Note: the PDK is modified. The flow below ran on ASAP7 with modified .lib files, in which the cells' delays, pin capacitances and power were randomly rescaled. The results are therefore not those of the original ASAP7. The other PDK files (.lef, .gds, wire RC) are unchanged.

File: src/rtl/universal_shift_register.sv
// Universal shift register with a small IDLE/SHIFT/DONE sequencer.
//
// A start request in IDLE captures mode and amt. Shift-type modes then run for
// amt clock edges, one position per edge, before a one-cycle done pulse.
// Parallel load, hold, reserved modes and amt=0 complete directly via DONE.
//
// Parameters:
//   N      register width in bits (N >= 2)
//   CW     shift-count width, $clog2(N)+1
// Ports:
//   clk    clock, rising-edge active
//   rst    asynchronous active-low reset
//   start  operation request, sampled only in IDLE
//   mode   operation code: 000 hold, 001 shr, 010 shl, 011 ror, 100 rol,
//          101 asr, 110 load, 111 hold
//   amt    shift count, captured with start
//   d      parallel load data
//   si_l   serial input entering the MSB on shift right
//   si_r   serial input entering the LSB on shift left
//   abort  (only with USR_ABORT_EN) cancel an in-progress shift
//   q      register contents
//   so_l   q[N-1], combinational
//   so_r   q[0], combinational
//   busy   high while shifting
//   done   one-cycle completion pulse
//
// Optional feature: define USR_ABORT_EN to add the abort input.
module universal_shift_register #(
  parameter int N = 8,
  localparam int CW = $clog2(N) + 1
) (
  input  logic          clk,
  input  logic          rst,
  input  logic          start,
  input  logic [2:0]    mode,
  input  logic [CW-1:0] amt,
  input  logic [N-1:0]  d,
  input  logic          si_l,
  input  logic          si_r,
`ifdef USR_ABORT_EN
  input  logic          abort,
`endif
  output logic [N-1:0]  q,
  output logic          so_l,
  output logic          so_r,
  output logic          busy,
  output logic          done
);

  typedef enum logic [1:0] {StIdle, StShift, StDone} state_e;

  state_e        state;
  logic [2:0]    op;
  logic [CW-1:0] cnt;
  logic [N-1:0]  shift_val;
  logic          abort_hit;
  logic          is_shift_mode;

`ifdef USR_ABORT_EN
  assign abort_hit = abort;
`else
  assign abort_hit = 1'b0;
`endif

  assign so_l = q[N-1];
  assign so_r = q[0];

  assign is_shift_mode = (mode >= 3'd1) && (mode <= 3'd5);

  // One position of the captured operation; serial inputs are taken live.
  always_comb begin
    shift_val = q;
    case (op)
      3'd1:    shift_val = {si_l, q[N-1:1]};
      3'd2:    shift_val = {q[N-2:0], si_r};
      3'd3:    shift_val = {q[0], q[N-1:1]};
      3'd4:    shift_val = {q[N-2:0], q[N-1]};
      3'd5:    shift_val = {q[N-1], q[N-1:1]};
      default: shift_val = q;
    endcase
  end

  always_ff @(posedge clk or negedge rst) begin
    if (!rst) begin
      state <= StIdle;
      op    <= 3'd0;
      cnt   <= '0;
      q     <= '0;
      busy  <= 1'b0;
      done  <= 1'b0;
    end else begin
      case (state)
        StIdle: begin
          busy <= 1'b0;
          done <= 1'b0;
          if (start) begin
            if (is_shift_mode && (amt != '0)) begin
              op    <= mode;
              cnt   <= amt;
              state <= StShift;
              busy  <= 1'b1;
            end else begin
              if (mode == 3'd6) begin
                q <= d;
              end
              state <= StDone;
              done  <= 1'b1;
            end
          end
        end
        StShift: begin
          if (abort_hit) begin
            // Keep the partial result, no completion pulse.
            cnt   <= '0;
            state <= StIdle;
            busy  <= 1'b0;
          end else begin
            q   <= shift_val;
            cnt <= cnt - 1'b1;
            if (cnt == CW'(1)) begin
              state <= StDone;
              busy  <= 1'b0;
              done  <= 1'b1;
            end
          end
        end
        StDone: begin
          done  <= 1'b0;
          busy  <= 1'b0;
          state <= StIdle;
        end
        default: begin
          state <= StIdle;
          busy  <= 1'b0;
          done  <= 1'b0;
        end
      endcase
    end
  end

endmodule

File: config.mk
export PLATFORM = asap7
export DESIGN_NAME = universal_shift_register
export DESIGN_NICKNAME = d
export VERILOG_FILES = /design/src/rtl/universal_shift_register.sv
export SDC_FILE = /design/constraint.sdc
export NUM_CORES = 1
export LEC_CHECK = 0
export BUFFER_PORTS_ARGS = -buffer_cell BUFx2_ASAP7_75t_R
export CORE_AREA = 1 1 6.8 7
export CORNER = WC
export DETAILED_ROUTE_END_ITERATION = 8
export DIE_AREA = 0 0 7.8 8
export PLACE_DENSITY = 0.9
export SYNTH_ARGS = -nofsm -noshare
export SYNTH_HDL_FRONTEND = slang
export SYNTH_SLANG_ARGS = --single-unit
export WC_NLDM_LIB_FILES = /design/modified/asap7sc7p5t_AO_RVT_SS_nldm_211120.lib /design/modified/asap7sc7p5t_INVBUF_RVT_SS_nldm_220122.lib /design/modified/asap7sc7p5t_OA_RVT_SS_nldm_211120.lib /design/modified/asap7sc7p5t_SIMPLE_RVT_SS_nldm_211120.lib /design/modified/asap7sc7p5t_SEQ_RVT_SS_nldm_220123.lib
File: constraint.sdc
# times in ps, capacitances in fF
create_clock -name clk -period 830 [get_ports clk]
set_clock_uncertainty 15 [all_clocks]
set_input_delay 166 -clock clk [delete_from_list [all_inputs] [get_ports clk]]
set_output_delay 166 -clock clk [all_outputs]
set_load 2 [all_outputs]
File: asap7_excerpts/config.mk
# Excerpt of asap7/config.mk
# A value set with ?= is a default, which the design's own settings replace.
export DONT_USE_CELLS          = *x1p*_ASAP7* *xp*_ASAP7*
export DONT_USE_CELLS          += SDF* ICG*
export PLACE_DENSITY ?= 0.60
export MIN_ROUTING_LAYER       ?= M2
export MIN_CLK_ROUTING_LAYER   ?= M4
export MAX_ROUTING_LAYER       ?= M7
File: asap7_excerpts/tech.lef
# Excerpt of asap7/lef/asap7_tech_1x_201209.lef
LAYER M2
  TYPE ROUTING ;
  DIRECTION HORIZONTAL ;
  WIDTH 0.018 ;
  PITCH 0.045 0.036 ;
END M2
LAYER M3
  TYPE ROUTING ;
  DIRECTION VERTICAL ;
  PITCH 0.036 ;
  WIDTH 0.018 ;
END M3
LAYER M4
  TYPE ROUTING ;
  DIRECTION HORIZONTAL ;
  PITCH 0.048 ;
  WIDTH 0.024 ;
END M4
LAYER M5
  TYPE ROUTING ;
  DIRECTION VERTICAL ;
  PITCH 0.048 ;
  WIDTH 0.024 ;
END M5
LAYER M6
  TYPE ROUTING ;
  DIRECTION HORIZONTAL ;
  PITCH 0.064 ;
  WIDTH 0.032 ;
END M6
LAYER M7
  TYPE ROUTING ;
  DIRECTION VERTICAL ;
  PITCH 0.064 ;
  WIDTH 0.032 ;
  TYPE ROUTING ;
  DIRECTION VERTICAL ;
END M7
# Excerpt of asap7/lef/asap7sc7p5t_28_R_1x_220121a.lef
SITE asap7sc7p5t
  CLASS CORE ;
  SIZE 0.054 BY 0.270 ;
END asap7sc7p5t
File: asap7_excerpts/setRC.tcl
# Excerpt of asap7/setRC.tcl
# Resistance in kohm and capacitance in fF, per um of wire. Final timing uses extracted values instead.
set_layer_rc -layer M2 -resistance 4.62311E-02 -capacitance 1.84542E-01
set_layer_rc -layer M3 -resistance 3.63251E-02 -capacitance 1.53955E-01
set_layer_rc -layer M4 -resistance 2.03083E-02 -capacitance 1.89434E-01
set_layer_rc -layer M5 -resistance 1.93005E-02 -capacitance 1.71593E-01
set_layer_rc -layer M6 -resistance 1.18619E-02 -capacitance 1.76146E-01
set_layer_rc -layer M7 -resistance 1.25311E-02 -capacitance 1.47030E-01
set_wire_rc -signal -resistance 3.23151E-02 -capacitance 1.73323E-01
set_wire_rc -clock -resistance 5.13971E-02 -capacitance 1.44549E-01
File: asap7_excerpts/modified/cells.lib
/* modified .lib: these are not the original PDK's values */
/* An excerpt, not the whole library; the values are the modified ones that the flow read. Cells:
   for some kinds of gate, the type with the most total area after synthesis of the first run. Some
   cells of the worst setup path after layout of the first run are included. Delay tables are given
   for some arcs of that path, cut to the rows and columns near its slews and loads. Of an arc's
   conditions, only those that set its delay on the path are kept. The other tables are samples, cut
   to their first index points. Units and nominal conditions, the same in each file, are given once.
   Other cells, attributes and tables are omitted. */
/* /design/modified/asap7sc7p5t_AO_RVT_SS_nldm_211120.lib (modified) */
library (asap7sc7p5t_AO_RVT_SS_nldm_211120) {
  delay_model : table_lookup;
  capacitive_load_unit (1,ff);
  leakage_power_unit : "1pW";
  time_unit : "1ps";
  voltage_unit : "1V";
  nom_voltage : 0.63;
  lu_table_template (delay_template_7x7_x1) {
    variable_1 : input_net_transition;
    variable_2 : total_output_net_capacitance;
  }
  power_lut_template (power_template_7x7_x1) {
    variable_1 : input_transition_time;
    variable_2 : total_output_net_capacitance;
  }
  cell (AO21x1_ASAP7_75t_R) {
    area : 0.08748;
    leakage_power () {
      value : 1228.59;
    }
    pin (Y) {
      direction : output;
      function : "(A1 * A2) + (B)";
      timing () {
        related_pin : "B";
        timing_sense : positive_unate;
        timing_type : combinational;
        when : "(!A1 * A2)";
        cell_rise (delay_template_7x7_x1) {
          index_1 ("40, 80, 160");
          index_2 ("5.76, 11.52, 23.04");
          values ( \
            "54.1585, 85.5202, 148.102", \
            "61.0952, 92.4877, 155.053", \
            "70.5223, 102.123, 164.546" \
          );
        }
      }
      internal_power () {
        related_pin : "B";
        when : "(!A1 * !A2)";
        rise_power (power_template_7x7_x1) {
          index_1 ("5, 10");
          index_2 ("0.72, 1.44, 2.88");
          values ( \
            "0.0941268, 0.0972146, 0.0995744", \
            "0.0914003, 0.0946076, 0.0971904" \
          );
        }
      }
    }
    pin (A1) {
      direction : input;
      capacitance : 0.524796;
    }
    pin (A2) {
      direction : input;
      capacitance : 0.538817;
    }
    pin (B) {
      direction : input;
      capacitance : 0.539724;
    }
  }
}
/* /design/modified/asap7sc7p5t_INVBUF_RVT_SS_nldm_220122.lib (modified) */
library (asap7sc7p5t_INVBUF_RVT_SS_nldm_211120) {
  lu_table_template (delay_template_7x7_x1) {
    variable_1 : input_net_transition;
    variable_2 : total_output_net_capacitance;
  }
  cell (BUFx2_ASAP7_75t_R) {
    area : 0.0729;
    leakage_power () {
      value : 2545.97;
    }
    pin (Y) {
      direction : output;
      function : "A";
      timing () {
        related_pin : "A";
        timing_sense : positive_unate;
        timing_type : combinational;
        cell_rise (delay_template_7x7_x1) {
          index_1 ("5, 10, 20");
          index_2 ("1.44, 2.88");
          values ( \
            "19.5257, 23.7638", \
            "21.0434, 25.3005", \
            "23.9176, 28.1363" \
          );
        }
      }
    }
    pin (A) {
      direction : input;
      capacitance : 0.48624;
    }
  }
  cell (INVx1_ASAP7_75t_R) {
    area : 0.04374;
    leakage_power () {
      value : 671.8;
    }
    pin (Y) {
      direction : output;
      function : "!A";
      timing () {
        related_pin : "A";
        timing_sense : negative_unate;
        timing_type : combinational;
        cell_rise (delay_template_7x7_x1) {
          index_1 ("5, 10, 20");
          index_2 ("0.72, 1.44");
          values ( \
            "12.0226, 17.6942", \
            "14.1637, 19.8744", \
            "18.4041, 24.2348" \
          );
        }
      }
    }
    pin (A) {
      direction : input;
      capacitance : 0.71767;
    }
  }
}
/* /design/modified/asap7sc7p5t_OA_RVT_SS_nldm_211120.lib (modified) */
library (asap7sc7p5t_OA_RVT_SS_nldm_211120) {
  lu_table_template (delay_template_7x7_x1) {
    variable_1 : input_net_transition;
    variable_2 : total_output_net_capacitance;
  }
  cell (OA211x2_ASAP7_75t_R) {
    area : 0.11664;
    leakage_power () {
      value : 3524.21;
    }
    pin (Y) {
      direction : output;
      function : "(A1 * B * C) + (A2 * B * C)";
      timing () {
        related_pin : "A1";
        timing_sense : positive_unate;
        timing_type : combinational;
        cell_rise (delay_template_7x7_x1) {
          index_1 ("5, 10, 20");
          index_2 ("1.44, 2.88, 5.76");
          values ( \
            "31.7805, 37.2611, 46.4351", \
            "32.946, 38.4131, 47.5983", \
            "35.4335, 40.9166, 50.0857" \
          );
        }
      }
    }
    pin (A1) {
      direction : input;
      capacitance : 0.407266;
    }
    pin (A2) {
      direction : input;
      capacitance : 0.433263;
    }
    pin (B) {
      direction : input;
      capacitance : 0.328448;
    }
    pin (C) {
      direction : input;
      capacitance : 0.33764;
    }
  }
}
/* /design/modified/asap7sc7p5t_SIMPLE_RVT_SS_nldm_211120.lib (modified) */
library (asap7sc7p5t_SIMPLE_RVT_SS_nldm_211120) {
  lu_table_template (delay_template_7x7_x1) {
    variable_1 : input_net_transition;
    variable_2 : total_output_net_capacitance;
  }
  power_lut_template (power_template_7x7_x1) {
    variable_1 : input_transition_time;
    variable_2 : total_output_net_capacitance;
  }
  cell (AND3x1_ASAP7_75t_R) {
    area : 0.08748;
    leakage_power () {
      value : 1794.28;
    }
    pin (Y) {
      direction : output;
      function : "(A * B * C)";
      timing () {
        related_pin : "C";
        timing_sense : positive_unate;
        timing_type : combinational;
        cell_rise (delay_template_7x7_x1) {
          index_1 ("80, 160, 320");
          index_2 ("0.72, 1.44, 2.88");
          values ( \
            "50.1817, 56.6032, 67.7284", \
            "60.0692, 66.7912, 78.1325", \
            "74.2154, 81.5038, 93.4981" \
          );
        }
      }
      internal_power () {
        related_pin : "C";
        rise_power (power_template_7x7_x1) {
          index_1 ("5, 10");
          index_2 ("0.72, 1.44");
          values ( \
            "0.0621937, 0.0645048", \
            "0.0607094, 0.0629692" \
          );
        }
      }
    }
    pin (A) {
      direction : input;
      capacitance : 0.663888;
    }
    pin (B) {
      direction : input;
      capacitance : 0.618471;
    }
    pin (C) {
      direction : input;
      capacitance : 0.617515;
    }
  }
  cell (AND4x2_ASAP7_75t_R) {
    area : 0.11664;
    pin (Y) {
      direction : output;
      function : "(A * B * C * D)";
      timing () {
        related_pin : "C";
        timing_sense : positive_unate;
        timing_type : combinational;
        cell_rise (delay_template_7x7_x1) {
          index_1 ("20, 40, 80");
          index_2 ("1.44, 2.88, 5.76, 11.52");
          values ( \
            "58.1513, 65.9836, 78.7906, 100.671", \
            "62.332, 70.1754, 82.9059, 104.773", \
            "70.1258, 78.0701, 90.7972, 112.71" \
          );
        }
      }
    }
    pin (A) {
      direction : input;
      capacitance : 0.667821;
    }
    pin (B) {
      direction : input;
      capacitance : 0.617275;
    }
    pin (C) {
      direction : input;
      capacitance : 0.612884;
    }
    pin (D) {
      direction : input;
      capacitance : 0.634269;
    }
  }
  cell (NAND2x1_ASAP7_75t_R) {
    area : 0.08748;
    leakage_power () {
      value : 1091.29;
    }
    pin (Y) {
      direction : output;
      function : "(!A) + (!B)";
    }
    pin (A) {
      direction : input;
      capacitance : 1.03589;
    }
    pin (B) {
      direction : input;
      capacitance : 1.03538;
    }
  }
  cell (NAND3x1_ASAP7_75t_R) {
    area : 0.16038;
    pin (Y) {
      direction : output;
      function : "(!A) + (!B) + (!C)";
      timing () {
        related_pin : "B";
        timing_sense : negative_unate;
        timing_type : combinational;
        cell_rise (delay_template_7x7_x1) {
          index_1 ("80, 160");
          index_2 ("0.72, 1.44");
          values ( \
            "31.5305, 36.8858", \
            "42.9907, 50.4326" \
          );
        }
      }
    }
    pin (A) {
      direction : input;
      capacitance : 1.34994;
    }
    pin (B) {
      direction : input;
      capacitance : 1.31164;
    }
    pin (C) {
      direction : input;
      capacitance : 1.25359;
    }
  }
  cell (NOR2x1_ASAP7_75t_R) {
    area : 0.08748;
    leakage_power () {
      value : 2055.85;
    }
    pin (Y) {
      direction : output;
      function : "(!A * !B)";
      timing () {
        related_pin : "A";
        timing_sense : negative_unate;
        timing_type : combinational;
        cell_rise (delay_template_7x7_x1) {
          index_1 ("5, 10");
          index_2 ("0.72, 1.44");
          values ( \
            "12.9686, 17.2932", \
            "14.4864, 18.8431" \
          );
        }
      }
    }
    pin (A) {
      direction : input;
      capacitance : 1.22227;
    }
    pin (B) {
      direction : input;
      capacitance : 1.24235;
    }
  }
  cell (OR4x1_ASAP7_75t_R) {
    area : 0.10206;
    leakage_power () {
      value : 805.701;
    }
    pin (Y) {
      direction : output;
      function : "(A) + (B) + (C) + (D)";
      timing () {
        related_pin : "A";
        timing_sense : positive_unate;
        timing_type : combinational;
        cell_rise (delay_template_7x7_x1) {
          index_1 ("5, 10, 20");
          index_2 ("0.72, 1.44, 2.88");
          values ( \
            "17.0132, 21.3199, 29.5706", \
            "18.6671, 22.9746, 31.2703", \
            "21.7876, 26.1041, 34.3038" \
          );
        }
      }
    }
    pin (A) {
      direction : input;
      capacitance : 0.520749;
    }
    pin (B) {
      direction : input;
      capacitance : 0.479287;
    }
    pin (C) {
      direction : input;
      capacitance : 0.475502;
    }
    pin (D) {
      direction : input;
      capacitance : 0.493449;
    }
  }
  cell (TIEHIx1_ASAP7_75t_R) {
    area : 0.04374;
    leakage_power () {
      value : 1.36551;
    }
    pin (H) {
      direction : output;
      function : "1";
    }
  }
  cell (XOR2x2_ASAP7_75t_R) {
    area : 0.16038;
    leakage_power () {
      value : 4509.4;
    }
    pin (Y) {
      direction : output;
      function : "(A * !B) + (!A * B)";
      timing () {
        related_pin : "A";
        timing_sense : positive_unate;
        timing_type : combinational;
        when : "!B";
        cell_rise (delay_template_7x7_x1) {
          index_1 ("5, 10");
          index_2 ("1.44, 2.88");
          values ( \
            "39.1999, 46.4454", \
            "40.9284, 48.1584" \
          );
        }
      }
    }
    pin (A) {
      direction : input;
      capacitance : 0.787947;
    }
    pin (B) {
      direction : input;
      capacitance : 0.838075;
    }
  }
}
/* /design/modified/asap7sc7p5t_SEQ_RVT_SS_nldm_220123.lib (modified) */
library (asap7sc7p5t_SEQ_RVT_SS_nldm_220123) {
  lu_table_template (delay_template_7x7) {
    variable_1 : input_net_transition;
    variable_2 : total_output_net_capacitance;
  }
  power_lut_template (passive_power_template_7x1) {
    variable_1 : input_transition_time;
  }
  cell (DFFASRHQNx1_ASAP7_75t_R) {
    area : 0.37908;
    leakage_power () {
      value : 5005.49;
    }
    pin (QN) {
      direction : output;
      function : "IQN";
      timing () {
        related_pin : "CLK";
        timing_sense : non_unate;
        timing_type : rising_edge;
        cell_fall (delay_template_7x7) {
          index_1 ("40, 80");
          index_2 ("11.52, 23.04");
          values ( \
            "135.676, 182.186", \
            "144.539, 191.008" \
          );
        }
      }
    }
    pin (CLK) {
      direction : input;
      capacitance : 0.47738;
      internal_power () {
        when : "(!D * !RESETN * !SETN * !QN)";
        rise_power (passive_power_template_7x1) {
          index_1 ("5, 10, 20");
          values ( \
            "0.163446, 0.162236, 0.160319" \
          );
        }
      }
    }
    pin (D) {
      direction : input;
      capacitance : 0.580592;
    }
    pin (RESETN) {
      direction : input;
      capacitance : 0.774428;
    }
    pin (SETN) {
      direction : input;
      capacitance : 1.12905;
    }
    ff (IQN,IQNN) {
      clear : "!SETN";
      clocked_on : "CLK";
      next_state : "!D";
      preset : "!RESETN";
    }
  }
}
(results with the modified .lib)
The excerpt's cells in the synthesized netlist of the first run
{ "synth_cell_usage": {"columns": ["cell", "n", "area_um2"], "rows": [
  ["DFFASRHQNx1", 19, 7.203],
  ["AO21x1", 17, 1.487],
  ["AND3x1", 12, 1.050],
  ["OA211x2", 9, 1.050],
  ["INVx1", 23, 1.006],
  ["NAND2x1", 6, 0.525],
  ["AND4x2", 3, 0.350],
  ["NAND3x1", 2, 0.321],
  ["XOR2x2", 2, 0.321],
  ["BUFx2", 4, 0.292],
  ["OR4x1", 2, 0.204],
  ["NOR2x1", 2, 0.175],
  ["TIEHIx1", 1, 0.044],
  ["other types (19)", 39, 4.797],
  ["all cells", 141, 18.823]
]} }

Cell delays on the worst setup path of the routed design of the first run
Loads are pin plus wire capacitance. Wire resistance can move a delay away from a plain table lookup.
{ "layout_path_start": {"kind": "reg2reg", "launch_clock_arrival_ps": 52.6} }
{ "layout_path_arcs": {"columns": ["cell", "pins", "edges", "wire_delay_in_ps", "input_transition_ps", "load_fF", "arc_delay_ps"], "rows": [
  ["DFFASRHQNx1", "CLK -> QN", "rise -> fall", 0.0, 41.5, 12.49, 138.8],
  ["NAND3x1", "B -> Y", "fall -> rise", 2.1, 124.3, 0.77, 38.3],
  ["AND4x2", "C -> Y", "rise -> rise", 0.1, 39.2, 4.99, 79.0],
  ["AO21x1", "B -> Y", "rise -> rise", 0.4, 56.7, 7.10, 64.0],
  ["AND3x1", "C -> Y", "rise -> rise", 0.8, 94.1, 1.24, 56.5],
  ["AOI211x1", "C -> Y", "rise -> fall", 0.2, 30.9, 0.66, 15.7]
]} }
{ "layout_path_end": {"arrival_time_ps": 448.5, "t_required_ps": 861.6, "setup_slack_ps": 413.1} }

(results with the modified .lib)
==> metrics.md, run 1 <==
| Metric | Value |
|---|---|
| Leading cell types by total area after synthesis | `DFFASRHQNx1 38%, AO21x1 7.9%, AOI211x1 6.5%, AND3x1 5.6%, OA211x2 5.6%` |
| Height of the die | `~8 um` |
| I/O Pins | `32` |
| Worst Path Max Fanout | `14` |
| Die ar. | `62.4 um^2` |
| Power share of the clock group | `7.1%` |
| Finish-stage setup viols | `0` |
| Final slew viol count | `0` |
| Vias per cell | `~6.4` |
| RSZ-0062 raised after global routing | `no` |
| Sequential area share after synthesis | `between 30% and 40%` |
| Crit path cell chain | `NAND3x1 > AND4x2 > AO21x1 > AND3x1 > AOI211x1` |
| CTS tree | `done` |
| Placed insts | `around 230` |
| Max-cap viol count | `0` |
| Initial Util | `between 50 and 60%` |
| Comb power frac | `62.0%` |
| Pwr dens | `6390 nW/um^2` |
| Top Family by Delay on Critical Path | `simple AND/OR/NAND/NOR gates` |
| Vias post-DR | `~1500` |
| CTS Buf Count | `3` |
| Drt pass-1 iters | `2` |
| Synth cell types | `32` |
| Critical path arrival | `448 ps` |
| Global-route wire length before repair | `between 600 and 700 um` |
| Placed cell area | `between 20 and 25 um^2` |
| Flops & latches, synth | `19` |
| Reg2reg end | `q[5]` |
| Hold Path End | `busy` |
| Finished Core Util | `70.1%` |
| Die width | `around 7.8 um` |
| Pint | `0.0000788 W` |
| Async set or reset register ratio after synthesis | `100%` |
| Post_cts resized | `0` |
| Largest net degree at the start of global routing | `20` |
| Hold crit path type | `reg -> reg` |
| Core outline area | `32.5 um^2` |
| DRT antenna net count | `0` |
| Port bufs | `31` |
| H-tree depth | `1` |
| Remaining global-route overflow | `0` |
| Placer Congestion | `0.527` |
| Post-Syn Area | `18.8 um^2` |
| Overall routing resource usage | `around 7.5%` |
| Final Routed Wirelength | `around 370 um` |
| CP Capture Type | `flip-flop` |
| Status | `complete, no violations` |
| Initial DRC Count | `slightly above 80` |
| Tot Pwr | `0.000145 W` |
| Syn avg cell area | `about 0.13 um^2` |
| Skew-Pair Late Insertion Delay | `53 ps` |
| Reg2reg start | `op[0]` |
| Vias in the first global route | `~1400` |
| Max rail drop VDD | `slightly above 4000 uV` |
| Critical Path RT | `862 ps` |
| CTS Hold Buffers Added | `0` |
| Antenna Cells | `0` |
| Crit share post-route | `about half` |
| # DRC | `0` |
| Total negative slack | `0 ps` |
| NetSw | `~0.000066 W` |
| Hold Crit Start | `busy` |
| Yosys top cell area share | `between 30% and 40%` |
| DP Wirelength | `between 200 and 300 um` |
| Final Instance Area | `around 23 um^2` |
| Root Driver | `BUFx2` |
| Synth warn | `1` |
| Clock slew at reported path FFs | `around 42 ps` |
| Proportion of layout cells with a drive suffix above 1 | `between 30 and 40%` |
| # clock sinks | `19` |
| Post-CTS setup buffers | `0` |
| Longest Clk Path Bufs | `2` |
| Leak pwr | `around 240 nW` |
| Startpoint types | `flip-flop` |
| Max Clk Rate | `2400 MHz` |
| Final std cells w/o fill | `about 230` |
| Rows | `21` |
| Crit path largest cell delay | `139 ps` |
| Final nets | `between 200 and 250` |
| Slowest-stage cell, CP | `DFFASRHQNx1` |
| Relative slew slack | `around half` |
| Synthesis-to-layout area growth | `20.8%` |
| Wire per inst | `roughly 1.6 um` |
| WP buf/inv | `0` |
| Post-Syn Instances | `141` |
| Hold depth | `1` |
| FF-to-FF setup slack | `about 410 ps` |
| Final hold vios | `0` |
| R2R depth | `5` |
| Cell type with the largest total area after synthesis | `DFFASRHQNx1` |
| Crit Path Class | `reg -> reg` |
| Sequential Power Share | `a little under a third` |
| Min Clock Period, post-route | `roughly 420 ps` |
| Top_reg_cell synth | `DFFASRHQNx1` |
| Least-Margin Pin Slew | `163 ps` |
| Sw frac | `about 46%` |
power by group through the flow:
stage	combinational, W	sequential [W]	clock [W]
6_report	0.0000900	0.0000448	0.0000104
5_1_grt	0.0000941	0.0000457	0.0000111
4_1_cts	0.0000899	0.0000447	0.0000106
3_5_place_dp	0.0000895	0.0000452	0
3_3_place_gp	0.0000877	0.0000446	0
2_1_floorplan	0.0000824	0.0000392	0
metrics by stage:
stage	hold slack, ps	worst slack, ps
floorplan	48.1	412
global placement	50.6	380
detailed placement	51.4	375
CTS	50.6	417
global route	53.4	404
finish	50.3	413
cells in the mapped netlist (all sizes together), types with 2 or more instances:
cell type  instances
INV               24
DFFASRHQN         19
AO21              18
AND3              12
OA211              9
AOI211             7
BUF                7
NAND2              6
AND2               5
OAI21              5
AND4               4
AOI21              3
OA21               3
NAND3              2
NOR2               2
OA22               2
OR2                2
OR3                2
OR4                2
XOR2               2
worst register-to-register path: stages (launching register included):
cell,delay (ps)
DFFASRHQNx1,139
NAND3x1,40
AND4x2,79
AO21x1,64
AND3x1,57
AOI211x1,16
per-layer routing:
layer / global-route usage, % / part of all wire, % / wire (um) / vias up
M7: 0 / 0 / 0 / -
M6: 0 / 0 / 0 / 0
M5: 3.64 / 6.5 / 24 / 0
M4: 1.76 / 9.2 / 34 / 27
M3: 15.7 / 51 / 190 / 81
M2: 15.8 / 33 / 122 / 804
M1: - / - / - / 563
flip-flops by register name, summed over array words and instances (netlist names):
name / flops
op: 3
done: 1
cnt: 4
state: 2
busy: 1
q: 8
cells in the final DEF (no fill, tap or decap), types with 2 or more instances in the layout:
cell type / count
BUFx2: 35
INVx1: 23
DFFASRHQNx1: 19
TIEHIx1: 19
AO21x1: 17
AND3x1: 12
OA211x2: 9
AOI211x1: 7
NAND2x1: 6
OAI21x1: 5
AND2x2: 4
AND4x2: 3
AOI21x1: 3
OA21x2: 3
NAND3x1: 2
OR2x2: 2
XOR2x2: 2
OA22x2: 2
OR4x1: 2
OR3x1: 2
NOR2x1: 2
cell families after synthesis:
family	after synthesis	synth area share [%]
DFF	19	38.3
and+or+nand+nor	37	19.0
AOI/OAI and AO/OA	50	30.8
other	1	0.232
xor gates and xnor gates	3	2.56
buffers and inverters	31	9.14
cell type report:
cell class	instances	area [um^2]
timing repair buffer	31	2.26
sequential	19	7.20
multi-input combinational	90	9.86
clock buffer	4	0.292
tie	19	0.831
tap	42	1.22
inverter	24	1.08
fill	169	9.71
worst max path at each step:
stage	from	endpoint	slack, ps	cells past startpoint
detailed placement	mode[2]	cnt[1]	375	6
CTS	op[0]	q[4]	417	5
global placement	mode[2]	cnt[1]	380	6
global route	op[0]	q[2]	404	5
finish	op[0]	q[5]	413	5
floorplan	amt[3]	cnt[1]	412	5
No activity file was read; power rests on OpenSTA's default activity.
==> inputs of run 2 (changes only) <==
Settings changed: CORE_AREA 1 1 6.8 7 to 1 1 7.3 7.5, DIE_AREA 0 0 7.8 8 to 0 0 8.3 8.5, PLACE_DENSITY 0.9 to 0.82.
Clock period 830 ps to 360 ps, I/O delays scaled along.
(results with the modified .lib)
==> run 2 against run 1 <==
Net effect: fmax rose by 21%; core utilization is 9.5 points lower; highest routed layer unchanged; die area is 13% higher; clock power increased by 130%; setup slack worse by 400 ps; non-clock buffer count grew 8; worst hold slack lost 40 ps; register-to-register slack got worse by 400 ps.
==> metrics.md, run 2 (same netlist as run 1, synthesis figures left out) <==
| Metric | Value |
|---|---|
| Proportion of layout cells with a drive suffix above 1 | `37.4% (+3.2 points)` |
| Total negative slack | `0 ps (unchanged)` |
| Wire per inst | `1.63 um (+0.91%)` |
| Critical Path RT | `374 ps (-487 ps)` |
| Core outline area | `38.9 um^2 (+20%)` |
| DP Wirelength | `316 um (+6.6%)` |
| Max Clk Rate | `2910 MHz (+21%)` |
| # fillers | `200 (+18%)` |
| Die ar. | `70.6 um^2 (+13%)` |
| Die width | `8.30 um (+6.4%)` |
| Max reg flops | `8 (unchanged)` |
| I/O Pins | `32 (unchanged)` |
| # DRC | `0 (unchanged)` |
| CTS Hold Buffers Added | `0 (unchanged)` |
| Max rail drop VDD | `4830 uV (+17%)` |
| Leak pwr | `256 nW (+7.5%)` |
| Largest registers | `q: 8 flops, cnt: 4 flops, op: 3 flops` |
| NetSw | `0.000156 W (+140%)` |
| H-tree depth | `1 (unchanged)` |
| Synthesis-to-layout area growth | `25.2%` |
| Final Routed Wirelength | `394 um (+6.2%)` |
| Antenna Cells | `0 (unchanged)` |
| Clock slew at reported path FFs | `45 ps (+4 ps)` |
| Vias in the first global route | `1440 (-0.28%)` |
| Pint | `0.000191 W (+140%)` |
| Vias post-DR | `1539 (+4.3%)` |
| Placed cell area | `23.2 um^2 (+3.2%)` |
| Final Instance Area | `23.6 um^2 (+3.6%)` |
| Sequential Power Share | `27.4% (-3.5 points)` |
| Initial Util | `48.4% (-9.6 points)` |
| Initial DRC Count | `46 (-45%)` |
| CP Capture Type | `flip-flop` |
| Status | `complete, no violations` |
| Relative slew slack | `64.8% (+16 points)` |
| Crit path launch | `op[2]` |
| Port bufs | `31 (unchanged)` |
| Largest net degree at the start of global routing | `20 (unchanged)` |
| R2R depth | `4 (-1)` |
| Root Driver | `BUFx2` |
| Largest Register | `q` |
| Placer Congestion | `0.546 (+3.5%)` |
| Final nets | `216 (+3.8%)` |
| Comb power frac | `65.8% (+3.8 points)` |
| Reg2reg start | `op[2]` |
| Rows | `23 (+9.5%)` |
| Least-Margin Pin Slew | `112 ps (-50.7 ps)` |
| Overall routing resource usage | `7.05% (-0.49 points)` |
| Startpoint types | `flip-flop` |
| Pwr dens | `14700 nW/um^2 (+130%)` |
| Worst Path Max Fanout | `8 (-6)` |
| Crit Path Class | `reg -> reg` |
| Longest Clk Path Bufs | `2 (unchanged)` |
| Power share of the clock group | `6.8% (-0.3 points)` |
| Final slew viol count | `0 (unchanged)` |
| Min Clock Period, post-route | `344 ps (-72.9 ps)` |
| Critical path arrival | `358 ps (-90 ps)` |
| Commonest non-fill, non-tap cell in the layout | `BUFx2` |
| Crit share post-route | `95.5% (+45 points)` |
| Sw frac | `44.9% (-0.61 points)` |
| Height of the die | `8.50 um (+6.3%)` |
| Finish-stage setup viols | `0 (unchanged)` |
| CTS Buf Count | `3 (unchanged)` |
| Hold crit path type | `in -> async` |
| Skew-Pair Late Insertion Delay | `55 ps (+3 ps)` |
| DRT antenna net count | `0 (unchanged)` |
| Most frequent cells in the layout | `34 x BUFx2, 23 x INVx1, 19 x DFFASRHQNx1, 19 x TIEHIx1, 16 x AO21x1` |
| Tot Pwr | `0.000347 W (+140%)` |
| Remaining global-route overflow | `0 (unchanged)` |
| CTS tree | `done` |
| # clock sinks | `19 (unchanged)` |
| Final hold vios | `0 (unchanged)` |
| Vias per cell | `6.39 (-0.86%)` |
| Global-route wire length before repair | `627 um (+2.6%)` |
| RSZ-0062 raised after global routing | `no` |
| Final std cells w/o fill | `241 (+5.2%)` |
| Drt pass-1 iters | `3 (+1)` |
| Max-cap viol count | `0 (unchanged)` |
| Placed insts | `236 (+4.9%)` |
-- run 2: cell count changes in the layout (fill, tap and decap cells not counted) --
cell,delta
AO21x1,-1
AO21x2,+1
INVx2,+1
BUFx2,-1
BUFx3,+8
-- run 2: metal layers --
layer | vias up | routed length [um] | GRT usage (%) | share of wire, %
M7 | - | 0 | 0 | 0
M6 | 0 | 0 | 0 | 0
M5 | 0 | 27 | 3.27 | 6.9
M4 | 25 | 37 | 1.85 | 9.4
M3 | 95 | 197 | 14.8 | 50
M2 | 840 | 132 | 14.5 | 34
M1 | 579 | - | - | -
-- run 2: final cells by class --
type                            instances  area [um^2]  share of cell area [%]
Clock buffer                            3        0.219                   0.928
Clock inverter                          1       0.0583                   0.248
Inverter                               24         1.08                    4.58
Multi-Input combinational cell         90         9.87                    41.9
Sequential cell                        19         7.20                    30.6
Tap cell                               46         1.34                    5.69
Tie cell                               19        0.831                    3.53
Timing Repair Buffer                   39         2.96                    12.6
-- run 2: final timing paths --
| check | end | slack [ps] |
|---|---|---|
| max | q[2] | 16 |
| min | cnt[2] | 11 |
| max reg2reg | q[2] | 16 |
| min reg2reg | busy | 51 |
| max in group asynchronous | q[3] | 287 |
| min in group clk | cnt[2] | 21 |
-- run 2: worst max-delay path: stages, from the launching register on --
cell	delay, ps
DFFASRHQNx1	106
XOR2x2	99
NAND2x1	30
OA211x2	46
AOI211x1	21
-- run 2: stage by stage --
step / worst slack (ps) / util (%) / hold slack, ps
CTS: 7.43 / 60.3 / 12.9
global route: 6.43 / 60.6 / 11.4
finish: 16.0 / 60.6 / 10.7
detailed placement: 12.5 / 59.6 / 51.9
global placement: 19.3 / 59.6 / 50.2
floorplan: 10.6 / - / 34.4
-- run 2: power by group through the flow --
stage               clock [W]  combinational [W]  sequential [W]
detailed placement          0           0.000225       0.0000958
CTS                 0.0000239           0.000226       0.0000946
global route        0.0000252           0.000239       0.0000970
global placement            0           0.000222       0.0000945
floorplan                   0           0.000190       0.0000903
finish              0.0000237           0.000228       0.0000950
-- run 2: timing repair --
| item | 4_1_cts | 5_1_grt |
|---|---|---|
| gates resized for setup | 0 | 1 |
| endpoints found under the setup margin | 0 | 4 |
| setup buffers | 0 | 1 |
==> inputs of run 3 (changes only) <==
Settings changed: CORE_AREA 1 1 7.3 7.5 to 1 1 7.6 7.8, DIE_AREA 0 0 8.3 8.5 to 0 0 8.6 8.8, PLACE_DENSITY 0.82 to 0.76.
(results with the modified .lib)
==> run 3 against run 2 <==
Net effect: first-iteration DRC count is 41% lower; register-to-register slack worse by 3 ps; worst hold slack better by 3.8 ps; setup slack worse by 3.0 ps; die area is 7.3% higher; cell count is 1.2% higher; non-clock buffer count is 1 higher; routed wire length is 1.3% lower; core utilization is 4.6 points lower; flip-flop and latch count stayed put; fmax is 0.87% lower; critical endpoint is now q[5]; highest routed layer unchanged.
==> metrics.md, run 3 (same netlist as run 1, synthesis figures left out) <==
| Metric | Value |
|---|---|
| Hold crit path type | `in -> async` |
| Remaining global-route overflow | `0 (unchanged)` |
| Max rail drop VDD | `3270 uV (-32%)` |
| RSZ-0062 raised after global routing | `no` |
| Final nets | `217 (+0.46%)` |
| Longest Clk Path Bufs | `2 (unchanged)` |
| Slowest-stage cell, CP | `DFFASRHQNx1` |
| Top Family by Delay on Critical Path | `simple AND/OR/NAND/NOR gates` |
| DRT M2 WL | `148 um (+12%)` |
| Drt pass-1 iters | `2 (-1)` |
| Max Clk Rate | `2880 MHz (-0.87%)` |
| Max-cap viol count | `0 (unchanged)` |
| Least-Margin Pin Slew | `118 ps (+5.79 ps)` |
| Pwr dens | `14600 nW/um^2 (-0.60%)` |
| Placed insts | `239 (+1.3%)` |
| Critical Path RT | `394 ps (+20 ps)` |
| Initial Util | `44.5% (-3.9 points)` |
| Clock slew at reported path FFs | `47 ps (about the same)` |
| Worst Path Max Fanout | `8 (unchanged)` |
| Overall routing resource usage | `6.52% (-0.54 points)` |
| DRT antenna net count | `0 (unchanged)` |
| M3 wire len | `186 um (-5.6%)` |
| Startpoint types | `flip-flop` |
| Min Clock Period, post-route | `347 ps (+3.03 ps)` |
| Core outline area | `42.3 um^2 (+8.8%)` |
| Wire per inst | `1.59 um (-2.5%)` |
| Antenna Cells | `0 (unchanged)` |
| Final Instance Area | `23.7 um^2 (+0.56%)` |
| Proportion of layout cells with a drive suffix above 1 | `37.2% (-0.19 points)` |
| Final Routed Wirelength | `389 um (-1.3%)` |
| Largest net degree at the start of global routing | `20 (unchanged)` |
| Crit path largest cell delay | `99 ps (-6 ps)` |
| Largest registers | `q: 8 flops, cnt: 4 flops, op: 3 flops` |
| Vias in the first global route | `1426 (-0.97%)` |
| Reg2reg end | `q[5]` |
| Status | `complete, no violations` |
| Crit path cell chain | `OR2x2 > AND4x2 > AO21x1 > AND3x1 > AOI211x1` |
| Relative slew slack | `63.0% (-1.8 points)` |
| # clock sinks | `19 (unchanged)` |
| I/O Pins | `32 (unchanged)` |
| Final hold vios | `0 (unchanged)` |
| Routed wl M4 | `39 um (+5.4%)` |
| Root Driver | `BUFx2` |
| Critical path arrival | `381 ps (+23 ps)` |
| CTS Buf Count | `3 (unchanged)` |
| Port bufs | `31 (unchanged)` |
| Reg2reg start | `op[2]` |
| FF-to-FF setup slack | `13 ps (-3 ps)` |
| Crit share post-route | `96.4% (+0.84 points)` |
| Placed cell area | `23.3 um^2 (+0.63%)` |
| Total negative slack | `0 ps (unchanged)` |
| Die ar. | `75.7 um^2 (+7.3%)` |
| Final std cells w/o fill | `244 (+1.2%)` |
| Vias per cell | `6.16 (-3.5%)` |
| Most frequent cells in the layout | `34 x BUFx2, 23 x INVx1, 19 x DFFASRHQNx1, 19 x TIEHIx1, 17 x AO21x1` |
| # DRC | `0 (unchanged)` |
| Rows | `24 (+4.3%)` |
| Initial DRC Count | `27 (-41%)` |
| Final slew viol count | `0 (unchanged)` |
| Max reg flops | `8 (unchanged)` |
| R2R depth | `5 (+1)` |
| WP buf/inv | `0 (unchanged)` |
| Leak pwr | `258 nW (+0.71%)` |
| Placer Congestion | `0.494 (-9.5%)` |
| Post_cts resized | `0 (unchanged)` |
| CTS tree | `done` |
| Commonest non-fill, non-tap cell in the layout | `BUFx2` |
| Largest Register | `q` |
| CP Capture Type | `flip-flop` |
| CTS Hold Buffers Added | `0 (unchanged)` |
| Finished Core Util | `56.0% (-4.6 points)` |
| Die width | `8.60 um (+3.6%)` |
| Skew-Pair Late Insertion Delay | `55 ps (about the same)` |
| DP Wirelength | `301 um (-4.8%)` |
| Vias post-DR | `1504 (-2.3%)` |
| Global-route wire length before repair | `637 um (+1.6%)` |
| Synthesis-to-layout area growth | `25.9%` |
| Height of the die | `8.80 um (+3.5%)` |
| H-tree depth | `1 (unchanged)` |
| Crit Path Class | `reg -> reg` |
| Finish-stage setup viols | `0 (unchanged)` |
[run 3: layout make-up]
class                      instances  area (um^2)
fill                             242         18.6
multi-input combinational         90         9.86
sequential                        19         7.20
timing repair buffer              40         3.05
tap                               48         1.40
inverter                          24         1.08
tie                               19        0.831
clock buffer                       3        0.219
clock inverter                     1       0.0583
[run 3: repair_timing]
item | CTS | global route
endpoints found under the hold margin | 0 | 0
setup endpoints to repair | 0 | 1
setup buffers | 0 | 1
[run 3: worst max-delay path by stage]
stage,depth (start not counted),end,start
after floorplan,6,q[2],state[0]
after CTS,5,q[5],op[1]
after detailed placement,6,cnt[1],mode[2]
after global routing,5,q[5],op[2]
after global placement,6,cnt[1],mode[2]
final,5,q[5],op[2]
[run 3: through the flow]
stage	hold WS (ps)	setup WS [ps]	total power, W
2_1_floorplan	34.4	10.6	0.000280
3_3_place_gp	50.8	15.9	0.000317
3_5_place_dp	54.0	13.5	0.000321
4_1_cts	14.4	11.0	0.000345
5_1_grt	13.9	4.09	0.000361
6_report	14.5	13.0	0.000347
[run 3: per-layer routing]
layer / GRT usage [%] / share of wire (%) / vias to the layer above
M2: 13.9 / 38 / 811
M5: 2.24 / 3.9 / 0
M6: 0 / 0 / 0
M7: 0 / 0 / -
M3: 13.3 / 48 / 95
M1: - / - / 581
M4: 2.20 / 10 / 17
[run 3: where the power goes]
| part | internal (W) | switching [W] |
|---|---|---|
| Combinational | 0.000119 | 0.000110 |
| Sequential | 0.0000652 | 0.0000283 |
| Clock | 0.00000738 | 0.0000166 |
| Total | 0.000192 | 0.000155 |
